--- config.mk ---
export PLATFORM = ihp-sg13g2
export DESIGN_NAME = ik_swift_hps_st_channel_arbiter_flat
export DESIGN_NICKNAME = d
export VERILOG_FILES = /design/src/rtl/ik_swift_hps_st_channel_arbiter_if.sv /design/src/rtl/ik_swift_hps_st_channel_arbiter.sv /design/src/flat_wrapper.sv
export SDC_FILE = /design/constraint.sdc
export NUM_CORES = 1
export LEC_CHECK = 0
export ABC_CLOCK_PERIOD_IN_PS = 1500
export BUFFER_PORTS_ARGS = -buffer_cell sg13g2_buf_2
export CORE_UTILIZATION = 40
export CTS_BUF_LIST = sg13g2_buf_4
export DETAILED_ROUTE_END_ITERATION = 10
export GPL_ROUTABILITY_DRIVEN = 0
export GPL_TIMING_DRIVEN = 1
export PLACE_DENSITY = 0.69
export SYNTH_ARGS = -nofsm -noshare
export SYNTH_HDL_FRONTEND = slang
export SYNTH_SLANG_ARGS = --single-unit
--- constraint.sdc ---
create_clock -name clk -period 1.5 [get_ports clk]
set_input_delay 0.3 -clock clk [delete_from_list [all_inputs] [get_ports clk]]
set_output_delay 0.3 -clock clk [all_outputs]
set_load 0.02 [all_outputs]
--- src/rtl/ik_swift_hps_st_channel_arbiter_if.sv ---
// Avalon-ST fan-in bundle for the HPS packet channel arbiter: NUM_IN source
// streams in, one channel-tagged stream out, plus status.
interface ik_swift_hps_st_channel_arbiter_if #(
  parameter int unsigned NUM_IN = 4,
  parameter int unsigned DATA_W = 8,
  parameter int unsigned CHAN_W = 8
);
  logic [NUM_IN-1:0]        in_valid;
  logic [NUM_IN*DATA_W-1:0] in_data;
  logic [NUM_IN-1:0]        in_startofpacket;
  logic [NUM_IN-1:0]        in_endofpacket;
  logic [NUM_IN-1:0]        in_ready;
  logic                     out_ready;
  logic                     out_valid;
  logic [DATA_W-1:0]        out_data;
  logic                     out_startofpacket;
  logic                     out_endofpacket;
  logic [CHAN_W-1:0]        out_channel;
  logic                     busy;
  logic                     err_sop;

  // Environment side: drives the sources and downstream ready.
  modport master (
    output in_valid, in_data, in_startofpacket, in_endofpacket, out_ready,
    input  in_ready, out_valid, out_data, out_startofpacket, out_endofpacket,
    input  out_channel, busy, err_sop
  );

  // Arbiter side.
  modport slave (
    input  in_valid, in_data, in_startofpacket, in_endofpacket, out_ready,
    output in_ready, out_valid, out_data, out_startofpacket, out_endofpacket,
    output out_channel, busy, err_sop
  );
endinterface

--- src/rtl/ik_swift_hps_st_channel_arbiter.sv ---
// Packet-atomic round-robin arbiter: locks a grant for a whole packet and
// forwards granted beats through one registered stage tagged with the source.
module ik_swift_hps_st_channel_arbiter #(
  parameter int unsigned NUM_IN = 4,
  parameter int unsigned DATA_W = 8,
  parameter int unsigned CHAN_W = 8
) (
  input logic                              clk,
  input logic                              reset_n,
  ik_swift_hps_st_channel_arbiter_if.slave bus
);

  localparam int unsigned IdxW = (NUM_IN > 1) ? $clog2(NUM_IN) : 1;

  typedef logic [IdxW-1:0] idx_t;
  typedef enum logic {StIdle, StBusy} state_e;

  state_e            state_q, state_d;
  idx_t              grant_q, grant_d;
  idx_t              last_grant_q, last_grant_d;
  logic              out_valid_q, out_valid_d;
  logic [DATA_W-1:0] out_data_q, out_data_d;
  logic              out_sop_q, out_sop_d;
  logic              out_eop_q, out_eop_d;
  idx_t              chan_q, chan_d;

  logic [NUM_IN-1:0] in_ready;
  logic              err_sop;
  logic              load;
  logic              stage_free;
  idx_t              winner;
  logic [DATA_W-1:0] in_data_arr [NUM_IN];

  // First requester after 'last', wrapping around.
  function automatic idx_t rr_pick(input logic [NUM_IN-1:0] req, input idx_t last);
    idx_t        pick;
    idx_t        cand;
    logic        found;
    int unsigned idx;
    pick  = '0;
    found = 1'b0;
    for (int unsigned k = 1; k <= NUM_IN; k++) begin
      idx  = (32'(last) + k) % NUM_IN;
      cand = idx_t'(idx);
      if (!found && req[cand]) begin
        found = 1'b1;
        pick  = cand;
      end
    end
    return pick;
  endfunction

  for (genvar gi = 0; gi < NUM_IN; gi++) begin : g_unpack
    assign in_data_arr[gi] = bus.in_data[gi*DATA_W +: DATA_W];
  end

  assign winner     = rr_pick(bus.in_valid, last_grant_q);
  assign stage_free = !out_valid_q || bus.out_ready;

  // Arbitration / packet-lock next state and per-source ready.
  always_comb begin
    state_d      = state_q;
    grant_d      = grant_q;
    last_grant_d = last_grant_q;
    in_ready     = '0;
    err_sop      = 1'b0;
    load         = 1'b0;
    case (state_q)
      StIdle: begin
        if (|bus.in_valid) begin
          if (bus.in_startofpacket[winner]) begin
            grant_d = winner;
            state_d = StBusy;
          end else begin
            // Orphan mid-packet beat: swallow it and move the pointer on.
            in_ready[winner] = 1'b1;
            err_sop          = 1'b1;
            last_grant_d     = winner;
          end
        end
      end
      StBusy: begin
        in_ready[grant_q] = stage_free;
        if (bus.in_valid[grant_q] && stage_free) begin
          load = 1'b1;
          if (bus.in_endofpacket[grant_q]) begin
            state_d      = StIdle;
            last_grant_d = grant_q;
          end
        end
      end
      default: state_d = StIdle;
    endcase
    // Nothing is accepted while reset is held.
    if (!reset_n) begin
      in_ready = '0;
      err_sop  = 1'b0;
    end
  end

  // Output stage: load on transfer, drop valid when drained, otherwise hold.
  always_comb begin
    out_valid_d = out_valid_q;
    out_data_d  = out_data_q;
    out_sop_d   = out_sop_q;
    out_eop_d   = out_eop_q;
    chan_d      = chan_q;
    if (load) begin
      out_valid_d = 1'b1;
      out_data_d  = in_data_arr[grant_q];
      out_sop_d   = bus.in_startofpacket[grant_q];
      out_eop_d   = bus.in_endofpacket[grant_q];
      chan_d      = grant_q;
    end else if (bus.out_ready) begin
      out_valid_d = 1'b0;
    end
  end

  // State and output registers, synchronous active-low reset.
  always_ff @(posedge clk) begin
    if (!reset_n) begin
      state_q      <= StIdle;
      grant_q      <= '0;
      last_grant_q <= idx_t'(NUM_IN - 1);
      out_valid_q  <= 1'b0;
      out_data_q   <= '0;
      out_sop_q    <= 1'b0;
      out_eop_q    <= 1'b0;
      chan_q       <= '0;
    end else begin
      state_q      <= state_d;
      grant_q      <= grant_d;
      last_grant_q <= last_grant_d;
      out_valid_q  <= out_valid_d;
      out_data_q   <= out_data_d;
      out_sop_q    <= out_sop_d;
      out_eop_q    <= out_eop_d;
      chan_q       <= chan_d;
    end
  end

  assign bus.in_ready          = in_ready;
  assign bus.err_sop           = err_sop;
  assign bus.busy              = (state_q == StBusy);
  assign bus.out_valid         = out_valid_q;
  assign bus.out_data          = out_data_q;
  assign bus.out_startofpacket = out_sop_q;
  assign bus.out_endofpacket   = out_eop_q;
  assign bus.out_channel       = CHAN_W'(chan_q);

endmodule

--- src/flat_wrapper.sv ---
// flat-port wrapper written by rule: the top's interface ports become plain ports
module ik_swift_hps_st_channel_arbiter_flat 
#(
  parameter int unsigned NUM_IN = 4,
  parameter int unsigned DATA_W = 8,
  parameter int unsigned CHAN_W = 8
)
  (clk, reset_n, bus_in_valid, bus_in_data, bus_in_startofpacket, bus_in_endofpacket, bus_out_ready, bus_in_ready, bus_out_valid, bus_out_data, bus_out_startofpacket, bus_out_endofpacket, bus_out_channel, bus_busy, bus_err_sop);
  ik_swift_hps_st_channel_arbiter_if #(.NUM_IN(NUM_IN), .DATA_W(DATA_W), .CHAN_W(CHAN_W)) bus_i ();
  input logic clk;
  input logic reset_n;
  input wire logic [$bits(bus_i.in_valid)-1:0] bus_in_valid;
  input wire logic [$bits(bus_i.in_data)-1:0] bus_in_data;
  input wire logic [$bits(bus_i.in_startofpacket)-1:0] bus_in_startofpacket;
  input wire logic [$bits(bus_i.in_endofpacket)-1:0] bus_in_endofpacket;
  input wire logic [$bits(bus_i.out_ready)-1:0] bus_out_ready;
  output wire logic [$bits(bus_i.in_ready)-1:0] bus_in_ready;
  output wire logic [$bits(bus_i.out_valid)-1:0] bus_out_valid;
  output wire logic [$bits(bus_i.out_data)-1:0] bus_out_data;
  output wire logic [$bits(bus_i.out_startofpacket)-1:0] bus_out_startofpacket;
  output wire logic [$bits(bus_i.out_endofpacket)-1:0] bus_out_endofpacket;
  output wire logic [$bits(bus_i.out_channel)-1:0] bus_out_channel;
  output wire logic [$bits(bus_i.busy)-1:0] bus_busy;
  output wire logic [$bits(bus_i.err_sop)-1:0] bus_err_sop;
  assign bus_i.in_valid = bus_in_valid;
  assign bus_i.in_data = bus_in_data;
  assign bus_i.in_startofpacket = bus_in_startofpacket;
  assign bus_i.in_endofpacket = bus_in_endofpacket;
  assign bus_i.out_ready = bus_out_ready;
  assign bus_in_ready = bus_i.in_ready;
  assign bus_out_valid = bus_i.out_valid;
  assign bus_out_data = bus_i.out_data;
  assign bus_out_startofpacket = bus_i.out_startofpacket;
  assign bus_out_endofpacket = bus_i.out_endofpacket;
  assign bus_out_channel = bus_i.out_channel;
  assign bus_busy = bus_i.busy;
  assign bus_err_sop = bus_i.err_sop;
  ik_swift_hps_st_channel_arbiter #(.NUM_IN(NUM_IN), .DATA_W(DATA_W), .CHAN_W(CHAN_W)) u_core (.clk(clk), .reset_n(reset_n), .bus(bus_i));
endmodule
# Word level (Yosys, flattened, before mapping)

Index checks and enable logic that the tools add are counted.

Input bits: 47
Output and inout port bits: 25
Word-level logic and storage cells: 95
Register bits: 18

Add/subtract/negate cells: 4
Reductions and logical operators: 15
$lt $le $gt $ge: 9
Muxes and demuxes: 52
Equal/unequal tests: 4
Bitwise logic cells: 3

Operator list:

| kind                                                                                | number |
|---|---|
| 1-bit 2-to-1 mux                                                                    | 25 |
| 2-bit by 3-bit less-than comparator with 1-bit output, second input constant        | 6 |
| 1-bit binary-select mux with 2-bit select                                           | 8 |
| 8-bit binary-select mux with 2-bit select                                           | 1 |
| 2-bit 2-to-1 mux                                                                    | 8 |
| 8-bit 2-to-1 mux                                                                    | 2 |
| 4-bit 2-to-1 mux                                                                    | 3 |
| 4-bit case mux with 2 select lines                                                  | 1 |
| 1-bit logical AND                                                                   | 6 |
| 2-bit != test, second input constant                                                | 3 |
| 2-bit by 1-bit adder with 2-bit output, second input constant                       | 2 |
| 2-bit adder, second input constant                                                  | 2 |
| 4-bit AND                                                                           | 1 |
| 1-bit demux with 2-bit select                                                       | 2 |
| 2-bit by 1-bit greater-or-equal comparator with 1-bit output, second input constant | 2 |
| 1-bit zero test                                                                     | 4 |
| 2-bit case mux with 2 select lines                                                  | 1 |
| 4-bit AND reduction                                                                 | 1 |
| 4-bit OR reduction                                                                  | 1 |
| 3-bit greater-or-equal comparator, second input constant                            | 1 |
| 2-bit inverter with 3-bit output                                                    | 1 |
| 3-bit AND reduction                                                                 | 1 |
| 2-bit by 1-bit != test with 1-bit output, second input constant                     | 1 |
| 1-bit case mux with 2 select lines                                                  | 1 |
| 3 further kinds                                                                     | 3 |

# Longest topological paths before layout

Gate-level depths: netlist (run 1).

Depth after elaboration: 21
Mapped depth: 8
Gate-level depth less buffers: 6

# Worst setup path before layout (run 1)

Ideal clock, no wire load.

Path kind: input to output
Start: input port bus_in_valid[1]
End: output port bus_err_sop
Arrival: 1275 ps
Cell stages on the path: 6
Path slack: -75 ps
Buffers on the path: 1
Cell sequence: nand2b_1 > o21ai_1 > or2_1 > buf_8 > mux4_1 > nor4_1

Longest elaborated chain between the ends: 18
Elaborated cells between the ends (all ways): 28
Classes of those cells: mux (21); reduce/logical (7)

Ends and longest elaborated chain:

| what                                      | line                                  | source |
|---|---|---|
| start: declaration                        | flat_wrapper.sv:12                    | `input wire logic [$bits(bus_i.in_valid)-1:0] bus_in_valid;` |
| 1-bit binary-select mux with 2-bit select | ik_swift_hps_st_channel_arbiter.sv:45 | `if (!found && req[cand]) begin` |
| 1-bit 2-to-1 mux (implied by the code)    | ik_swift_hps_st_channel_arbiter.sv:45 |  |
| 1-bit 2-to-1 mux                          | ik_swift_hps_st_channel_arbiter.sv:45 |  |
| 1-bit zero test                           | ik_swift_hps_st_channel_arbiter.sv:45 |  |
| 1-bit logical AND                         | ik_swift_hps_st_channel_arbiter.sv:45 |  |
| 1-bit 2-to-1 mux                          | ik_swift_hps_st_channel_arbiter.sv:45 |  |
| 1-bit zero test                           | ik_swift_hps_st_channel_arbiter.sv:45 |  |
| 1-bit logical AND                         | ik_swift_hps_st_channel_arbiter.sv:45 |  |
| [2 not listed]                            | --                                    |  |
| 1-bit logical AND                         | ik_swift_hps_st_channel_arbiter.sv:45 |  |
| 2-bit 2-to-1 mux                          | ik_swift_hps_st_channel_arbiter.sv:45 |  |
| 1-bit binary-select mux with 2-bit select | ik_swift_hps_st_channel_arbiter.sv:71 | `if (bus.in_startofpacket[winner]) begin` |
| 1-bit 2-to-1 mux (implied by the code)    | ik_swift_hps_st_channel_arbiter.sv:71 |  |
| 1-bit 2-to-1 mux                          | ik_swift_hps_st_channel_arbiter.sv:71 |  |
| 1-bit 2-to-1 mux *                        | ik_swift_hps_st_channel_arbiter.sv:70 | `if (\|bus.in_valid) begin` |
| 1-bit 2-to-1 mux *                        | ik_swift_hps_st_channel_arbiter.sv:68 | `case (state_q)` |
| 1-bit 2-to-1 mux *                        | ik_swift_hps_st_channel_arbiter.sv:95 | `if (!reset_n) begin` |
| end: declaration                          | flat_wrapper.sv:24                    | `output wire logic [$bits(bus_i.err_sop)-1:0] bus_err_sop;` |

Mark *: on every way between the ends. The rest lies on a longest branch, timed or not. The select of a mux whose other input is x is not followed.

# Worst setup path after layout (run 1)

Start: input port bus_in_valid[3]
End: output port bus_in_ready[3]

Longest elaborated chain between the ends: 20
Elaborated cells between the ends (all ways): 33
Classes of those cells: order compare (2); mux (23); reduce/logical (8)

Ends and longest elaborated chain:

| what                                                                                                                                                               | line                                  | source |
|---|---|---|
| 1-bit binary-select mux with 2-bit select                                                                                                                          | ik_swift_hps_st_channel_arbiter.sv:45 |  |
| 1-bit 2-to-1 mux (implied by the code)                                                                                                                             | ik_swift_hps_st_channel_arbiter.sv:45 |  |
| 1-bit 2-to-1 mux                                                                                                                                                   | ik_swift_hps_st_channel_arbiter.sv:45 |  |
| 1-bit zero test                                                                                                                                                    | ik_swift_hps_st_channel_arbiter.sv:45 |  |
| 1-bit logical AND                                                                                                                                                  | ik_swift_hps_st_channel_arbiter.sv:45 |  |
| 1-bit 2-to-1 mux                                                                                                                                                   | ik_swift_hps_st_channel_arbiter.sv:45 |  |
| 1-bit zero test                                                                                                                                                    | ik_swift_hps_st_channel_arbiter.sv:45 |  |
| 1-bit logical AND                                                                                                                                                  | ik_swift_hps_st_channel_arbiter.sv:45 |  |
| [4 not listed]                                                                                                                                                     | --                                    |  |
| 2-bit by 3-bit less-than comparator with 1-bit output (implied by the code) / 2-bit by 1-bit greater-or-equal comparator with 1-bit output (equally long branches) | ik_swift_hps_st_channel_arbiter.sv:76 | `in_ready[winner] = 1'b1;` |
| 1-bit logical AND (implied by the code)                                                                                                                            | ik_swift_hps_st_channel_arbiter.sv:76 |  |
| 1-bit 2-to-1 mux (implied by the code)                                                                                                                             | ik_swift_hps_st_channel_arbiter.sv:76 |  |
| 1-bit demux with 2-bit select                                                                                                                                      | ik_swift_hps_st_channel_arbiter.sv:76 |  |
| 4-bit 2-to-1 mux                                                                                                                                                   | ik_swift_hps_st_channel_arbiter.sv:71 |  |
| 4-bit 2-to-1 mux *                                                                                                                                                 | ik_swift_hps_st_channel_arbiter.sv:70 |  |
| 4-bit case mux with 2 select lines *                                                                                                                               | ik_swift_hps_st_channel_arbiter.sv:68 |  |
| 4-bit 2-to-1 mux *                                                                                                                                                 | ik_swift_hps_st_channel_arbiter.sv:95 |  |
| end: declaration                                                                                                                                                   | flat_wrapper.sv:17                    | `output wire logic [$bits(bus_i.in_ready)-1:0] bus_in_ready;` |

Marks and branches as above.

==> results.md, run 1 <==
- Wire length per cell: around 24 um
- Tap Cells: 0
- Clock latency on the worst-skew pair: between 0.15 and 0.2 ns
- Starting Density: 42.0%
- Master cell of the clock root buffer: buf_4
- Period utilisation layout: 102%
- Reg clk slew, reported paths: 0.04 ns
- VDD IR-drop max: ~4.2 mV
- Die outline height: about 110 um
- Worst setup path class: in -> out
- Area of the core: about 0.0060 sq mm
- Synthesized flop and latch total: 18
- Violations in the final reports: negative setup slack
- Number of warnings reported in the yosys synthesis log: 1
- Unrepaired setup endpoints after global routing: true
- Total overflow reported by the global router: 0
- Initial antenna violation count: 0
- Hold-fix buffers, CTS: 0
- Maximum frequency from static timing analysis: about 0.65 GHz
- Final number of max-transition violations: 0
- Boundary Pins: 72
- Max-Cap Viols: 0
- Row count: 20
- Clock tree from TritonCTS: built
- Drt pass-1 iters: 4
- Number of input and output port buffers inserted: 65
- Cell internal pwr: 1.35 mW
- Sequential power share: around 43%
- Cell types with the largest area share after synthesis: dfrbpq_1 35%, mux4_1 18%, nand2_1 7.0%
- Layout overhead on the synthesized area: 38.6%
- Average cell area after synthesis: ~16 sq um
- Cell count after placement: ~250
- Drt drc: 0
- Number of H-tree levels: 2
- Horiz. Die Dim: about 110 um
- Type of the most critical hold path: reg -> reg
- Portion of total power attributed to combinational logic: 44.2%
- Post-route setup slack: -0.0335 ns
- Largest area contributor in the netlist: dfrbpq_1
- Critical Path End Type: output pin
- Clock group share of total power: about an eighth
- Post-layout nets: 306
- Via count of the first global-routing pass: 1402
- Slew HR: between 80% and 90%
- Final hold violation count: 0
- Required @ worst endpoint: roughly 1.2 ns
- Maximum number of pins on one net before global-route repair: 9
- Fraction of layout instances using a drive strength above 1: between 30% and 40%
- Clock Skew: around 0.0065 ns
- Power Density: 550 mW/mm^2
- Cts bufs inserted: 5
- Worst-case hold slack: between 0.2 and 0.3 ns
- Sequential cell area fraction in the yosys report: a little over a third
- Overall fraction of global-route tracks in use: 6.56%
- Count of non-filler cells in the finished layout: ~260
- Cell area after technology mapping: 0.00250 sq mm
- Fraction of power spent switching nets: roughly 29%
- Die ar.: approximately 0.013 sq mm
- Global-route wire length before repair: about 9000 um
- Leakage Power: roughly 170 nW
- Detailed router's first-iteration violation count: 70
- Crit path time final: ~1.5 ns
- Via-per-instance ratio: 5.28
- Final setup violation count: 3
- Number of buffers on the longest clock path: 2
- Number of distinct library cell variants in the gate-level netlist after synthesis: 28
- Critical path arrival: roughly 1.2 ns
- Actual transition at the worst max-transition pin: about 0.28 ns
- Type of element launching the critical path: primary input
- Area share of the leading cell type in the synthesized netlist: 35.3%
- Number of vias in the routed layout: between 1000 and 1500
- Post-route ant nets: 0
- WL final: between 6000 and 7000 um
- Number of max-fanout violations in the final report: 0
- Synth Instances: between 150 and 200
- Crit-path max FO: 6
- Placed wire-length estimate after detailed placement: ~5300 um
- Clock Sink Count: 18
- Inserted Diodes: 0
- Outcome: finished, violations left
- Post-Place Setup Slack: -0.0693 ns
- Net Switching: 0.557 mW
-- layout make-up --
cell class | instances | area [sq um]
clock buffers | 5 | 72.6
clock inverters | 2 | 10.9
fillers | 346 | 2490
inverters | 5 | 27.2
multi-input cells | 109 | 1460
flip-flops and latches | 18 | 885
tie cells | 24 | 174
repair buffers | 96 | 835
-- power by group through the flow --
stage	Sequential (mW)	Combinational, mW	Clock [mW]
finish	0.825	0.841	0.239
detailed placement	0.828	0.786	0
global placement	0.826	0.776	0
floorplan	0.832	0.596	0
global route	0.835	0.915	0.273
CTS	0.824	0.797	0.248
-- synthesized netlist by cell type --
library cell	number
mux2_2	2
buf_2	1
a21oi_1	16
nor2b_1	3
a22oi_1	1
mux4_1	12
nor3_1	2
and3_1	1
tielo	1
a221oi_1	1
nor2_1	8
nand3_1	4
mux2_1	6
or2_1	1
a21o_1	1
or2_2	1
buf_4	4
nor4_1	4
and2_1	5
buf_1	11
buf_8	2
o21ai_1	9
nand2_2	1
tiehi	1
nand2_1	24
dfrbpq_1	18
nand2b_1	7
inv_1	5
-- routing by layer --
| metal | vias to the layer above | GRT usage, % | routed length (um) |
|---|---|---|---|
| Metal1 | 747 | - | - |
| Metal2 | 604 | 16.9 | 3490 |
| Metal3 | 17 | 10.1 | 2730 |
| Metal4 | 0 | 0 | 67 |
| Metal5 | - | 0 | 0 |
-- critical path, cell delays in order --
cell	delay (ns)
buf_2	0.08
nor2b_1	0.16
nor2_2	0.08
buf_1	0.10
nor4_2	0.17
a22oi_1	0.12
nor2_2	0.11
buf_8	0.10
-- cell usage in the layout, fill, tap and decap left out, types with 3 or more instances in the layout --
cell type  count
nor2_2         3
tielo          6
nand2b_1       7
and2_1         5
nand3_1        4
nor2_1         5
inv_1          7
tiehi         18
buf_2         67
dfrbpq_1      16
mux2_1         6
nand2_1       24
o21ai_1        9
buf_1         28
buf_4          5
a21oi_1       14
mux4_1        12
nor4_2         4
-- worst paths after layout --
path	from	cells after the start	slack, ns	endpoint
hold / removal	u_core.bus.out_data[4]	2	0.30	u_core.bus.out_data[4]
setup reg to reg	u_core.last_grant_q[0]	7	0.19	u_core.last_grant_q[0]
hold reg to reg	u_core.bus.out_data[4]	2	0.30	u_core.bus.out_data[4]
setup / recovery	bus_in_valid[3]	8	-0.03	bus_in_ready[3]
-- stage by stage --
step | utilization (%) | total power, mW | TNS, ns | area [sq um]
after floorplan | - | 1.43 | 0 | 2670
after CTS | 56.3 | 1.87 | -0.0294 | 3350
after global routing | 58.2 | 2.02 | -0.389 | 3460
final | 58.2 | 1.90 | -0.0406 | 3460
after global placement | 54.6 | 1.60 | -0.0430 | 3250
after detailed placement | 54.6 | 1.61 | -0.182 | 3250
-- timing repair --
item / CTS / global route
setup endpoints to repair: 5 / 5
setup buffers: 2 / 4
pin swaps: 3 / 7
gates resized for setup: 2 / 13
-- logic make-up after synthesis --
| kind of cell | Yosys count | share of synthesized area [%] |
|---|---|---|
| compound gates | 28 | 10.6 |
| simple gates | 61 | 20.4 |
| flops | 18 | 35.3 |
| other cells | 2 | 0.581 |
| mux | 20 | 24.3 |
| buf+inv | 23 | 8.86 |
-- sequential cells by signal, summed over array words and instances (netlist names) --
| register | flops |
|---|---|
| u_core.last_grant_q | 2 |
| u_core.bus.busy | 1 |
| u_core.chan_q | 2 |
| u_core.bus.out_valid | 1 |
| u_core.bus.out_startofpacket | 1 |
| u_core.bus.out_endofpacket | 1 |
| u_core.bus.out_data | 8 |
| u_core.grant_q | 2 |
Note: power is estimated with default switching activity, not from simulation.
==> run 2: changes to the inputs <==
- CORE_UTILIZATION: 40 -> 30
- PLACE_DENSITY: 0.69 -> not set
==> run 2 against run 1 <==
  * The run still ends with negative setup slack unresolved
  * Wire length shrank 1.2%
  * Highest routed layer is now Metal5
  * Combinational power increased by 0.5%
  * Clock power hardly changed
  * Non-clock buffer count down 5
  * First-iteration DRC count down 31%
  * Count of clock-buffer cells in the layout did not move
  * Hold slack improved by 0.00057 ns
  * Maximum frequency is 0.90% higher
  * Via count shrank 4.4%
  * Clock skew is 0.0012 ns lower
  * Sequential share of layout area up 0.30 points
==> results.md, run 2 (same netlist as run 1, synthesis figures left out) <==
- Period utilisation layout: 101%
- Worst flop-to-flop path endpoint: u_core.last_grant_q[1]
- Via-per-instance ratio: a little over 5
- Starting Density: 31.7%
- Final setup violation count: 2
- Actual transition at the worst max-transition pin: ~0.26 ns
- Initial antenna violation count: 0
- Post-route setup slack: -0.0197 ns
- Number of input and output port buffers inserted: 65
- Critical Path End Type: output pin
- Clock tree from TritonCTS: built
- Commonest non-fill, non-tap cell in the layout: buf_2
- Highest-delay cell along the critical path: mux4_1
- Final Total Pwr: around 1.9 mW
- WL final: 6210 um
- Worst setup path class: reg -> out
- Number of max-fanout violations in the final report: 0
- Crit-path max FO: 3
- Critical path arrival: approximately 1.2 ns
- Violations in the final reports: negative setup slack
- Leakage Power: around 290 nW
- Maximum frequency from static timing analysis: approximately 0.66 GHz
- Startpoint of the lowest-slack hold path: u_core.bus.out_data[6]
- Overall fraction of global-route tracks in use: 5.44%
- Crit. path cell count: 6
- Cell count after placement: 244
- Boundary Pins: 72
- Horiz. Die Dim: 126 um
- Number of H-tree levels: 2
- Launch point of the worst reg-to-reg path: u_core.last_grant_q[0]
- Post-route ant nets: 0
- Final design area excluding fillers: roughly 0.0034 sq mm
- Inserted Diodes: 0
- Type of element launching the critical path: register
- Type of the most critical hold path: reg -> reg
- Fraction of layout instances using a drive strength above 1: 35.4%
- Leading cell types in the layout, fill and taps excluded: 69 x buf_2, 24 x nand2_1, 18 x buf_1, 18 x tiehi, 16 x dfrbpq_1
- Clock Sink Count: 18
- Outcome: finished, violations left
- Die ar.: about 0.016 sq mm
- Drt drc: 0
- Required @ worst endpoint: 1.20 ns
- Wire length per cell: ~24 um
- Crit path buffers/inverters: 1
- Largest register FFs: 8
- Slew HR: 89.5%
- R2r setup slk: ~0.15 ns
- WHS Endpoint: u_core.bus.out_data[6]
- Fill cells: between 500 and 600
- Reg clk slew, reported paths: around 0.04 ns
- Cell count of the worst hold path: 2
- Row count: 23
- CP cell instances: nand2b_1 -> o21ai_1 -> or2_1 -> mux4_1 -> nor4_2 -> buf_2
- Tap Cells: 0
- Via count of the first global-routing pass: around 1400
- Layout overhead on the synthesized area: 37.0%
- Core utilization of the finished layout: between 40% and 50%
- Maximum number of pins on one net before global-route repair: 9
- Post-layout nets: 301
- VDD IR-drop max: 6.36 mV
- Final-layout setup total negative slack: -0.0326 ns
- Number of buffers on the longest clock path: 2
- Number of vias in the routed layout: about 1300
- Die outline height: 126 um
- Detailed router's first-iteration violation count: 48
- Clock Skew: about 0.0054 ns
- Cts bufs inserted: 5
- Standard cell area after detailed placement: 0.00325 sq mm
- Drt pass-1 iters: 4
- Unrepaired setup endpoints after global routing: true
- Final hold violation count: 0
- Total overflow reported by the global router: 0
- Clock latency on the worst-skew pair: 0.19 ns
- Final number of max-transition violations: 0
- R2R cell count: 8
- Placed wire-length estimate after detailed placement: between 5000 and 6000 um
- Critical path's top delay family: simple AND/OR/NAND/NOR gates
- Power Density: about 560 mW/mm^2
- Max-Cap Viols: 0
- Largest stage delay, worst path: between 0.2 and 0.3 ns
- Global-route wire length before repair: 9460 um
- Area of the core: slightly below 0.008 sq mm
- Master cell of the clock root buffer: buf_4
- Crit path time final: around 1.5 ns
- Count of non-filler cells in the finished layout: ~250
## run 2: changes by cell type in the layout (fill, tap and decap cells not counted), sizes merged
cell  previous run  this run
buf            101        96
## run 2: cell type report
cell class	count	area [sq um]	share of cell area, %
clock buffers	5	72.6	2.12
flip-flops and latches	18	885	25.9
tie cells	24	174	5.09
inverters	5	27.2	0.795
multi-input cells	109	1420	41.5
repair buffers	91	833	24.3
clock inverters	2	10.9	0.318
## run 2: tightest hold or removal path: cells and delay by family (launching register included)
kind | cells | cell delay, ns
AOI/OAI and AO/OA | 1 | 0.05
DFF | 1 | 0.18
and+or+nand+nor | 1 | 0.04
## run 2: worst max-delay path by stage
stage                                 startpoint               to  slack [ns]
after floorplan                  bus_in_valid[1]      bus_err_sop        0.03
after global placement           bus_in_valid[3]  bus_in_ready[1]       -0.02
after detailed placement         bus_in_valid[1]      bus_err_sop       -0.04
after CTS                 u_core.last_grant_q[0]      bus_err_sop       -0.02
after global routing      u_core.last_grant_q[0]  bus_in_ready[0]       -0.09
final                     u_core.last_grant_q[0]      bus_err_sop       -0.02
## run 2: per-layer routing
layer | global-route usage [%] | routed length, um | share of wire, %
Metal2 | 13.5 | 3280 | 53
Metal3 | 8.85 | 2900 | 47
Metal4 | 0 | 22 | 0.35
Metal5 | 0 | 11 | 0.18
## run 2: metrics by stage
step	hold WS, ns	setup WS [ns]
final	0.300	-0.0197
after global routing	0.320	-0.0906
after CTS	0.302	-0.0215
after detailed placement	0.289	-0.0372
after global placement	0.285	-0.0204
after floorplan	0.337	0.0313
## run 2: repair_timing
| action | CTS | global route |
|---|---|---|
| gates cloned | 0 | 0 |
| setup endpoints to repair | 5 | 5 |
| hold buffers | 0 | 0 |
| pin swaps | 3 | 3 |
| gates resized for setup | 3 | 9 |
| setup buffers | 1 | 2 |
## run 2: power by group
part	switching [mW]	internal, mW
clock	0.114	0.126
sequential	0.0585	0.770
combinational	0.375	0.470
total	0.548	1.37
==> run 3: changes to the inputs <==
- PLACE_DENSITY_LB_ADDON: not set -> 0.1
==> run 3 against run 2 <==
  * The flow now finishes without violations
  * Count of clock-buffer cells in the layout unchanged
  * Critical path depth is the same
  * Die area did not move
  * Worst setup slack improved by 0.023 ns
  * Sequential cell count stayed put
  * Final cell count grew 3.9%
  * Utilization is 0.74 points higher
  * Clock power increased by 4%
  * Maximum frequency up 1.5%
  * Sequential share of layout area decreased by 0.48 points
  * Register-to-register slack worse by 0.02 ns
  * Wire length grew 4.0%
  * Largest cell class unchanged
  * Highest routed layer is now Metal4
==> results.md, run 3 (same netlist as run 1, synthesis figures left out) <==
- Outcome: completed
- Sequential power share: 42.4%
- Inserted Diodes: 0
- Initial antenna violation count: 0
- Via count of the first global-routing pass: 1516
- Horiz. Die Dim: roughly 130 um
- Leakage Power: 290 nW
- Fraction of layout instances using a drive strength above 1: 33.7%
- Die outline height: about 130 um
- Critical path arrival: 1.20 ns
- Boundary Pins: between 70 and 80
- VDD IR-drop max: a little over 4 mV
- Master cell of the clock root buffer: buf_4
- Final setup violation count: 0
- Slew HR: between 80% and 90%
- Worst setup path class: reg -> out
- Count of non-filler cells in the finished layout: ~260
- Number of input and output port buffers inserted: 65
- Overall fraction of global-route tracks in use: under 10%
- Via-per-instance ratio: 5.19
- WL final: 6460 um
- Leading cell types in the layout, fill and taps excluded: 71 x buf_2, 28 x buf_1, 24 x nand2_1, 18 x tiehi, 17 x dfrbpq_1
- Max-Cap Viols: 0
- Wire length per cell: 24.5 um
- Drt pass-1 iters: 4
- Layout overhead on the synthesized area: 39.3%
- Crit path time final: 1.50 ns
- Portion of total power attributed to combinational logic: between 40% and 50%
- Maximum frequency from static timing analysis: around 0.67 GHz
- Period utilisation layout: between 90% and 100%
- Reg clk slew, reported paths: 0.04 ns
- Post-layout nets: roughly 310
- Clock latency on the worst-skew pair: roughly 0.19 ns
- Row count: 23
- Unrepaired setup endpoints after global routing: true
- Power Density: about 550 mW/mm^2
- Number of max-fanout violations in the final report: 0
- Starting Density: between 30% and 40%
- Type of the most critical hold path: reg -> reg
- Largest register FFs: 8
- Type of element launching the critical path: register
- Post-route ant nets: 0
- Hold-fix buffers, CTS: 0
- Placed wire-length estimate after detailed placement: 5360 um
- Clock Sink Count: 18
- Commonest non-fill, non-tap cell in the layout: buf_2
- Area of the core: just under 0.008 sq mm
- Cell internal pwr: roughly 1.4 mW
- Final Total Pwr: between 1.5 and 2 mW
- Drt drc: 0
- Net Switching: roughly 0.56 mW
- Number of H-tree levels: 2
- Tap Cells: 0
- Critical Path End Type: output pin
- Total overflow reported by the global router: 0
- Clock group share of total power: between 10% and 20%
- Final number of max-transition violations: 0
- Cell count after placement: 253
- Global-route wire length before repair: between 9000 and 10000 um
- Clock tree from TritonCTS: built
- Final hold violation count: 0
- Required @ worst endpoint: ~1.2 ns
- Number of vias in the routed layout: around 1400
- Fraction of power spent switching nets: 29.2%
- Cts bufs inserted: 5
- Actual transition at the worst max-transition pin: 0.304 ns
- Number of buffers on the longest clock path: 2
- Maximum number of pins on one net before global-route repair: 9
- Die ar.: roughly 0.016 sq mm
- Crit-path max FO: 3
- Clock Skew: about 0.0042 ns
- Detailed router's first-iteration violation count: 54
[run 3: cell count changes in the layout (fill, tap and decap cells not counted), sizes merged]
| cell | previous run | this run |
|---|---|---|
| buf | 96 | 106 |
[run 3: final timing paths]
kind                                        startpoint                endpoint  slack [ns]  cells past startpoint
worst max-delay path            u_core.last_grant_q[0]             bus_err_sop       0.003                      6
worst min register to register  u_core.bus.out_data[1]  u_core.bus.out_data[1]        0.30                      2
worst min-delay path            u_core.bus.out_data[1]  u_core.bus.out_data[1]        0.30                      2
worst max register to register  u_core.last_grant_q[0]  u_core.last_grant_q[1]        0.13                      9
[run 3: power by group through the flow]
stage	logic [mW]	registers, mW	clock network [mW]
3_5_place_dp	0.833	0.823	0
3_3_place_gp	0.834	0.824	0
4_1_cts	0.851	0.818	0.255
2_1_floorplan	0.596	0.832	0
6_report	0.863	0.818	0.250
5_1_grt	0.947	0.826	0.276
[run 3: critical path, stage by stage (launching register included)]
cell,delay [ns]
dfrbpq_2,0.19
nand2b_1,0.10
o21ai_1,0.12
or2_1,0.13
mux4_1,0.25
nor4_2,0.09
buf_2,0.13
[run 3: layout make-up]
type / count / area [sq um]
Timing Repair Buffer: 101 / 876
Fill cell: 504 / 4410
Inverter: 5 / 27.2
Tie cell: 24 / 174
Multi-Input combinational cell: 109 / 1440
Sequential cell: 18 / 884
Clock buffer: 5 / 72.6
Clock inverter: 2 / 10.9
[run 3: per-stage QoR]
stage	setup TNS [ns]	util (%)	worst slack, ns	hold WS, ns	instance area, sq um
6_report	0	44.1	0.00290	0.300	3480
3_5_place_dp	-0.0422	42.0	-0.0277	0.291	3310
3_3_place_gp	-0.00193	42.0	-0.00193	0.288	3310
5_1_grt	-0.196	44.1	-0.0840	0.317	3480
2_1_floorplan	0	-	0.0313	0.337	2670
4_1_cts	-0.00228	43.5	-0.00228	0.304	3430
[run 3: metal layers]
| metal | routed length, um | vias up | global-route usage, % |
|---|---|---|---|
| Metal5 | 0 | - | 0 |
| Metal4 | 54 | 0 | 0.0599 |
| Metal2 | 3310 | 607 | 13.1 |
| Metal3 | 3100 | 10 | 9.73 |
| Metal1 | - | 754 | - |
[run 3: what timing repair did]
action,4_1_cts,5_1_grt
resized for setup,2,9
setup endpoints to repair,2,5
gates cloned,0,0
setup buffers,3,1
pin swaps,4,5
